## src/rtl/beam_power_discriminator.sv

```systemverilog
// rtl/beam_power_discriminator.sv - windowed beam power integrator with handshaked trigger record
//
// Squares eight signed 12-bit beam sums per input word, integrates WINDOW words,
// and compares the saturated window power against a threshold. A crossing produces
// one trigger record held until the consumer accepts it. The record is followed by
// HOLDOFF clocks of dead time.
//
// Ports:
//   clk           sole clock, rising edge
//   rst_n         asynchronous active-low reset (deassertion synchronised inside)
//   beam_in       eight packed signed 12-bit lanes; samples 0..3 in [47:0], 4..7 in [95:48]
//   beam_valid    beam_in carries a new word this clock
//   thresh        unsigned 24-bit power threshold, staged by thresh_wr
//   thresh_wr     one-clock strobe; staged value becomes active at next window boundary
//   trig_valid    trigger record available
//   trig_ready    consumer accepts record when trig_valid && trig_ready
//   trig_time     timestamp of the first word of the triggering window
//   trig_power    saturated integrated power of the triggering window
//   trig_lost     sticky: a crossing was discarded while a record was pending
//   scaler_count  accepted-trigger count, saturating (only with BEAM_DISC_SCALER_EN)
//
// Optional feature macro: BEAM_DISC_SCALER_EN
module beam_power_discriminator #(
    parameter int WINDOW  = 4,
    parameter int HOLDOFF = 16
) (
    input  logic        clk,
    input  logic        rst_n,
    input  logic [95:0] beam_in,
    input  logic        beam_valid,
    input  logic [23:0] thresh,
    input  logic        thresh_wr,
    output logic        trig_valid,
    input  logic        trig_ready,
    output logic [15:0] trig_time,
    output logic [23:0] trig_power,
    output logic        trig_lost
`ifdef BEAM_DISC_SCALER_EN
    ,
    output logic [15:0] scaler_count
`endif
);

    typedef enum logic [1:0] {
        ST_ARMED,
        ST_PENDING,
        ST_HOLDOFF
    } state_t;

    // Assertion is immediate; release is retimed to clk so every flop leaves
    // reset on the same edge.
    logic [1:0] rst_sync;
    logic       rst_i_n;

    always_ff @(posedge clk or negedge rst_n) begin
        if (!rst_n) begin
            rst_sync <= 2'b00;
        end else begin
            rst_sync <= {rst_sync[0], 1'b1};
        end
    end

    assign rst_i_n = rst_sync[1];

    // Free-running timestamp
    logic [15:0] ts;

    always_ff @(posedge clk or negedge rst_i_n) begin
        if (!rst_i_n) begin
            ts <= '0;
        end else begin
            ts <= ts + 16'd1;
        end
    end

    // Lane unpacking
    logic signed [11:0] lane [8];

    always_comb begin
        for (int k = 0; k < 4; k++) begin
            lane[k]     = beam_in[47 - 12*k -: 12];
            lane[k + 4] = beam_in[95 - 12*k -: 12];
        end
    end

    // Stage 1: capture lanes and the timestamp of the capture edge
    logic               s1_valid;
    logic signed [11:0] s1_lane [8];
    logic [15:0]        s1_time;

    always_ff @(posedge clk or negedge rst_i_n) begin
        if (!rst_i_n) begin
            s1_valid <= 1'b0;
            s1_time  <= '0;
            for (int k = 0; k < 8; k++) s1_lane[k] <= '0;
        end else begin
            s1_valid <= beam_valid;
            if (beam_valid) begin
                s1_time <= ts;
                for (int k = 0; k < 8; k++) s1_lane[k] <= lane[k];
            end
        end
    end

    // Stage 2: square each lane. The largest square is 2048^2 = 2^22, so the
    // low 23 bits of the sign-extended product are the exact unsigned result.
    logic [22:0] prod [8];
    logic [22:0] s2_sq [8];
    logic        s2_valid;
    logic [15:0] s2_time;

    always_comb begin
        for (int k = 0; k < 8; k++) begin
            prod[k] = 23'(s1_lane[k]) * 23'(s1_lane[k]);
        end
    end

    always_ff @(posedge clk or negedge rst_i_n) begin
        if (!rst_i_n) begin
            s2_valid <= 1'b0;
            s2_time  <= '0;
            for (int k = 0; k < 8; k++) s2_sq[k] <= '0;
        end else begin
            s2_valid <= s1_valid;
            s2_time  <= s1_time;
            for (int k = 0; k < 8; k++) s2_sq[k] <= prod[k];
        end
    end

    // Stage 3: sum of squares
    logic [25:0] sum_c;
    logic [25:0] s3_sum;
    logic        s3_valid;
    logic [15:0] s3_time;

    always_comb begin
        sum_c = '0;
        for (int k = 0; k < 8; k++) begin
            sum_c = sum_c + 26'(s2_sq[k]);
        end
    end

    always_ff @(posedge clk or negedge rst_i_n) begin
        if (!rst_i_n) begin
            s3_valid <= 1'b0;
            s3_sum   <= '0;
            s3_time  <= '0;
        end else begin
            s3_valid <= s2_valid;
            s3_sum   <= sum_c;
            s3_time  <= s2_time;
        end
    end

    // Threshold staging
    logic [23:0] thr_staged;
    logic [23:0] thr_active;

    always_ff @(posedge clk or negedge rst_i_n) begin
        if (!rst_i_n) begin
            thr_staged <= 24'hFFFFFF;
        end else if (thresh_wr) begin
            thr_staged <= thresh;
        end
    end

    // Window accumulator. On the last word the saturated total is compared and
    // the accumulator cleared in the same clock; the comparison result is
    // registered and acted on by the FSM one clock later.
    logic [23:0] acc;
    logic [4:0]  win_cnt;
    logic [15:0] win_time;
    logic [26:0] acc_sum;
    logic [23:0] acc_next;
    logic        win_last;
    logic        cross_q;
    logic [23:0] cross_power;
    logic [15:0] cross_time;

    assign acc_sum  = 27'(acc) + 27'(s3_sum);
    assign acc_next = (|acc_sum[26:24]) ? 24'hFFFFFF : acc_sum[23:0];
    assign win_last = (win_cnt == 5'(WINDOW - 1));

    always_ff @(posedge clk or negedge rst_i_n) begin
        if (!rst_i_n) begin
            acc         <= '0;
            win_cnt     <= '0;
            win_time    <= '0;
            cross_q     <= 1'b0;
            cross_power <= '0;
            cross_time  <= '0;
            thr_active  <= 24'hFFFFFF;
        end else begin
            cross_q <= 1'b0;
            if (s3_valid) begin
                if (win_last) begin
                    cross_q     <= (acc_next >= thr_active);
                    cross_power <= acc_next;
                    cross_time  <= (win_cnt == 5'd0) ? s3_time : win_time;
                    acc         <= '0;
                    win_cnt     <= '0;
                    thr_active  <= thr_staged;
                end else begin
                    acc     <= acc_next;
                    win_cnt <= win_cnt + 5'd1;
                    if (win_cnt == 5'd0) begin
                        win_time <= s3_time;
                    end
                end
            end
        end
    end

    // Trigger FSM
    state_t     state;
    logic [7:0] hold_cnt;

    always_ff @(posedge clk or negedge rst_i_n) begin
        if (!rst_i_n) begin
            state      <= ST_ARMED;
            trig_valid <= 1'b0;
            trig_time  <= '0;
            trig_power <= '0;
            trig_lost  <= 1'b0;
            hold_cnt   <= '0;
        end else begin
            case (state)
                ST_ARMED: begin
                    if (cross_q) begin
                        trig_time  <= cross_time;
                        trig_power <= cross_power;
                        trig_valid <= 1'b1;
                        state      <= ST_PENDING;
                    end
                end
                ST_PENDING: begin
                    if (cross_q) begin
                        trig_lost <= 1'b1;
                    end
                    if (trig_ready) begin
                        trig_valid <= 1'b0;
                        hold_cnt   <= 8'(HOLDOFF);
                        state      <= ST_HOLDOFF;
                    end
                end
                ST_HOLDOFF: begin
                    // Crossings here are dropped silently; dead time is HOLDOFF clocks.
                    hold_cnt <= hold_cnt - 8'd1;
                    if (hold_cnt <= 8'd1) begin
                        state <= ST_ARMED;
                    end
                end
                default: begin
                    state <= ST_ARMED;
                end
            endcase
        end
    end

`ifdef BEAM_DISC_SCALER_EN
    always_ff @(posedge clk or negedge rst_i_n) begin
        if (!rst_i_n) begin
            scaler_count <= '0;
        end else if ((state == ST_PENDING) && trig_ready && (scaler_count != 16'hFFFF)) begin
            scaler_count <= scaler_count + 16'd1;
        end
    end
`endif

endmodule

```

## config.mk

```make
export PLATFORM = asap7
export DESIGN_NAME = beam_power_discriminator
export DESIGN_NICKNAME = d
export VERILOG_FILES = /design/src/rtl/beam_power_discriminator.sv
export SDC_FILE = /design/constraint.sdc
export NUM_CORES = 2
export LEC_CHECK = 0
export BUFFER_PORTS_ARGS = -buffer_cell BUFx2_ASAP7_75t_R
export CORE_UTILIZATION = 45
export CORNER = WC
export CTS_BUF_LIST = BUFx4_ASAP7_75t_R BUFx8_ASAP7_75t_R
export CTS_CLUSTER_SIZE = 24
export DETAILED_ROUTE_END_ITERATION = 8
export HOLD_SLACK_MARGIN = 8.0
export MAX_ROUTING_LAYER = M5
export PLACE_DENSITY = 0.69
export SLEW_MARGIN = 20
export SYNTH_ARGS = -nofsm -noshare
export SYNTH_HDL_FRONTEND = slang
export SYNTH_SLANG_ARGS = --single-unit
```

## constraint.sdc

```tcl
# times in ps, capacitances in fF
create_clock -name clk -period 3910 [get_ports clk]
set_input_delay 391 -clock clk [delete_from_list [all_inputs] [get_ports clk]]
set_output_delay 391 -clock clk [all_outputs]
set_load 1 [all_outputs]
```

==> Word level (Yosys, flattened, before mapping) <==
Cells that the tools add are included.
{ "totals": {"out_inout_bits": 42, "wordCells": 94, "inputBits": 125, "regBits": 561} }
{ "op_classes": {"order_cmp": 2, "n_bitwise": 1, "n_addsub": 11, "n_mul": 8, "muxes": 15, "n_reduce_logical": 12, "n_eq_ne": 6} }
{ "op_table": {"columns": ["cell", "count"], "rows": [
  ["$mul 12x12->23", 8],
  ["$add 26x23->26", 4],
  ["$mux 24", 2],
  ["$add 24x26->27", 1],
  ["$add 25x23->26", 1],
  ["$add 24x23->25", 1],
  ["$add 23x23->24", 1],
  ["$ge 24x24->1", 1],
  ["$add 16x1->16 const B", 1],
  ["$mux 16", 1],
  ["$pmux 8 s2", 1],
  ["$reduce_and 2->1", 5],
  ["$le 8x1->1 const B", 1],
  ["$mux 8", 1],
  ["$sub 8x1->8 const B", 1],
  ["$mux 2", 3],
  ["$ne 2x2->1 const B", 3],
  ["$pmux 2 s3", 1],
  ["$reduce_and 3->1", 2],
  ["$add 5x1->5 const B", 1],
  ["$eq 5x2->1 const B", 1],
  ["$logic_not 5->1", 1],
  ["$mux 5", 1],
  ["$mux 1", 4],
  ["7 further kinds", 8]
]} }

==> Depth between registers and ports, before layout <==
{ "depth": {"depth_word": 7, "depth_mapped": 26} }

==> Least setup slack after synthesis <==
Ideal clock, no wire load.
{ "synth_path": {"path_kind": "reg2reg", "from": "reg s1_lane[3] in the netlist's numbering", "to": "reg s2_sq[19] in the netlist's numbering", "path_buffers": 3, "path_stages_with_launch": 25, "path_slack_ps": 2495.4, "required_time_ps": 3872.9, "arrival_time_ps": 1377.6, "synth_period_minus_slack_ps": 1414.6, "path_cell_list": "DFFASRHQNx1 > BUFx2 > BUFx2 > BUFx2 > NOR2x1 > FAx1 > OR3x1 > INVx1 > FAx1 > XNOR2x2 > FAx1 > INVx1 > FAx1 > AND2x2 > AND2x2 > AND5x1 > OR4x1 > AO211x2 > AO211x2 > AO32x1 > AO221x1 > MAJx2 > MAJx2 > OA21x2 > XNOR2x1"} }
{ "synth_lines": {"columns": ["element", "line", "text"], "rows": [
  ["start: declaration", "88", "logic signed [11:0] s1_lane [8];"],
  ["end: declaration", "108", "logic [22:0] s2_sq [8];"]
]} }

==> out/qor.txt <==
#FFs+latches synth - 553
Post-synthesis xor/xnor area fraction - 0.162
Synth Instances - 6,921
Routed M4 length - 1580 um
HP Class - reg2reg
CP startpoint kind - flop
CTS resizes - 0
Initial DRC Count - 1,387
Peak Freq - 0.674 GHz
WP data arrival - 1594 ps
Core Region - 1990 um2
Io pins - 167
Reg2Reg Depth - 22
Setup crit end kind - flop
Syn Area/Cell - 0.130 um2
Final Setup Violations - 0
Via density - 7.00
Final net count - 8,438
Dpl cells - 7,821
Clk_skew - 12.1 ps
Wire per inst - 2.13 um
Crit path top cell by count - FAx1
Min Tclk post-route - 1485 ps
Clock-pin slew on the worst setup and hold paths - 22 ps
H-tree depth - 3
Number of cells on the critical path - 22
Setup TNS - 0 ps
Largest family of logic cells by synthesized area - adder cells
Post-DRT Antenna Nets - 0
Run status - finished clean
Clk buf depth - 3
Die H - 46.7 um
CTS tree - done
Die Area - 2180 um2
Max-slew violations - 0
Vias - 55,800
CP max stage cell - FAx1
Worst Path Buf+Inv - 3
Worst-Skew Late Latency - 148 ps
Asr flop ratio synth - 1.00
Total track usage - 0.125
CTS buffer count - 74
Post-Syn Area - 900 um2
R2R Path Start - s1_lane[3]
Max Cap Violations - 0
Hold Crit Depth - 1
Worst slew margin - 0.226
Largest net degree at the start of global routing - 80
Count leader, synth - INVx1
CTS Hold Buffers Added - 0
CP Launch Point - s1_lane[3]
Worst Max-Slew Pin Slew - 248 ps
Cell variety after synth - 47
Num Clock Sinks - 553
Worst Path Required - 4020 ps
Initial Util - 0.452
Critical path peak fanout - 26
Simple-gate share of the synthesized area - 0.166
Min Hold Slack - 57.7 ps
Routed wl M3 - 8950 um
GR Overflow Total - 0
Post-DP HPWL - 13,900 um
Biggest cell delay along the critical path - 157 ps
Synth top cells by count - 1,429 x INVx1, 809 x FAx1, 611 x XNOR2x2, 553 x DFFASRHQNx1, 521 x NOR2x1
WL M2 - 6060 um
Post-CTS setup buffer count - 0
Die W - 46.7 um
DRC - 0
Hold Vio Cnt, Final - 0
First-pass GRT wire length - 27,500 um
DR pass1 iterations - 6
N_diodes - 0
Post-Layout Cell Count - 7,973
GP Congestion - 0.670
Compound-gate portion of the synthesized area - 0.106
FP Rows - 165
Critical path type - reg2reg
Post-synthesis sequential area ratio - 0.233
Synth top area share - 0.233
Most used flip-flop cell after synthesis - DFFASRHQNx1
Via count of the first global-routing pass - 53,000
IO buf count - 166
Area growth syn-to-layout - 5.97%
Clk root buf - BUFx8
Final period util - 0.380
Adder-Cell Fraction of Synth Area - 0.234
Post-Route WL - 17,000 um
Cell taking the most area after synthesis - DFFASRHQNx1
Fraction of layout cells with a size suffix above 1 - 0.339
RSZ-0062 raised after global routing - false
YS warnings - 1
CP Cell Sequence - BUFx2 > NOR2x1 > FAx1 > OR3x1 > INVx1 > FAx1 > XNOR2x2 > FAx1 > INVx1 > FAx1 > AND2x2 > AND2x2 > AND5x1 > OR4x1 > AO211x2 > AO211x2 > AO32x1 > AO221x1 > MAJx2 > MAJx2 > OA21x2 > XNOR2x1
CP top delay family - adder cells
HP Start - s2_time[8]
Area contributors post-synth - DFFASRHQNx1 23%, FAx1 18%, XNOR2x2 11%, INVx1 6.9%, MAJx2 5.1%
## final timing paths
check	endpoint	slack (ps)
min in group asynchronous	trig_time[11]	101
min reg2reg	s3_time[8]	58
max reg2reg	s2_sq[19]	2425
max in group asynchronous	s1_lane[93]	3298
min	s3_time[8]	58
max	s2_sq[19]	2425
## flip-flops by register name, indices dropped and copies added (netlist names), 2 cells and up
signal,flops
s1_time,16
hold_cnt,8
ts,16
win_cnt,5
thr_staged,24
trig_time,16
trig_power,24
s3_time,16
s3_sum,26
s1_lane,96
s2_sq,176
state,2
cross_time,16
s2_time,16
rst_sync,2
win_time,16
acc,24
thr_active,24
cross_power,24
## cells by family (layout without fill, tap and decap cells)
group                      after synthesis  count (layout)
AOI/OAI and AO/OA                      842             842
buffers and inverters                 1781            1864
other                                    2             558
and+or+nand+nor                       1677            1677
adders and majority gates             1157            1157
DFF                                    553             553
xor gates and xnor gates               909             909
## cells in the final DEF (no fill, tap or decap), types with 11 or more instances in the layout
cell / synthesis / layout
OR5x1: 14 / 14
AOI22x1: 11 / 11
NOR2x1: 521 / 521
AND5x1: 14 / 14
TIEHIx1: 1 / 556
XNOR2x1: 11 / 11
INVx1: 1429 / 1427
FAx1: 809 / 809
AOI21x1: 102 / 102
XOR2x2: 281 / 281
NAND2x1: 254 / 254
MAJx2: 348 / 348
OA211x2: 59 / 59
OR2x2: 247 / 247
XNOR2x2: 611 / 611
AO211x2: 19 / 19
AND3x1: 128 / 128
OA21x2: 227 / 227
BUFx4: 0 / 13
OR3x1: 128 / 128
OAI21x1: 23 / 23
AOI211x1: 12 / 12
DFFASRHQNx1: 553 / 553
AND4x1: 35 / 35
AO22x1: 42 / 42
BUFx2: 347 / 278
AO21x1: 255 / 255
OR4x1: 27 / 27
AND2x2: 297 / 297
AO221x1: 30 / 30
INVx2: 0 / 13
OA31x2: 14 / 14
BUFx8: 0 / 88
## through the flow
stage	setup WS (ps)	instance area, um2	util
floorplan	361	924	-
global placement	2473	932	0.468
detailed placement	2435	932	0.468
CTS	2436	952	0.478
global route	2380	954	0.479
finish	2425	954	0.479
## layer usage
metal / track usage / share of wire
M2: 0.229 / 0.36
M3: 0.206 / 0.53
M4: 0.0183 / 0.093
M5: 0.0143 / 0.021
M6: - / 0
M7: - / 0
## final cells by class
class,instances,area [um2]
sequential,553,210
clock inverter,31,3.08
clock buffer,101,16.7
tie,558,24.4
fill,9758,1040
multi-input combinational,4585,602
tap,413,12.0
inverter,1429,62.6
timing repair buffer,303,23.4
Power is not shown: default switching activity piles up to over one toggle a cycle in this logic, so the estimate is an artifact.
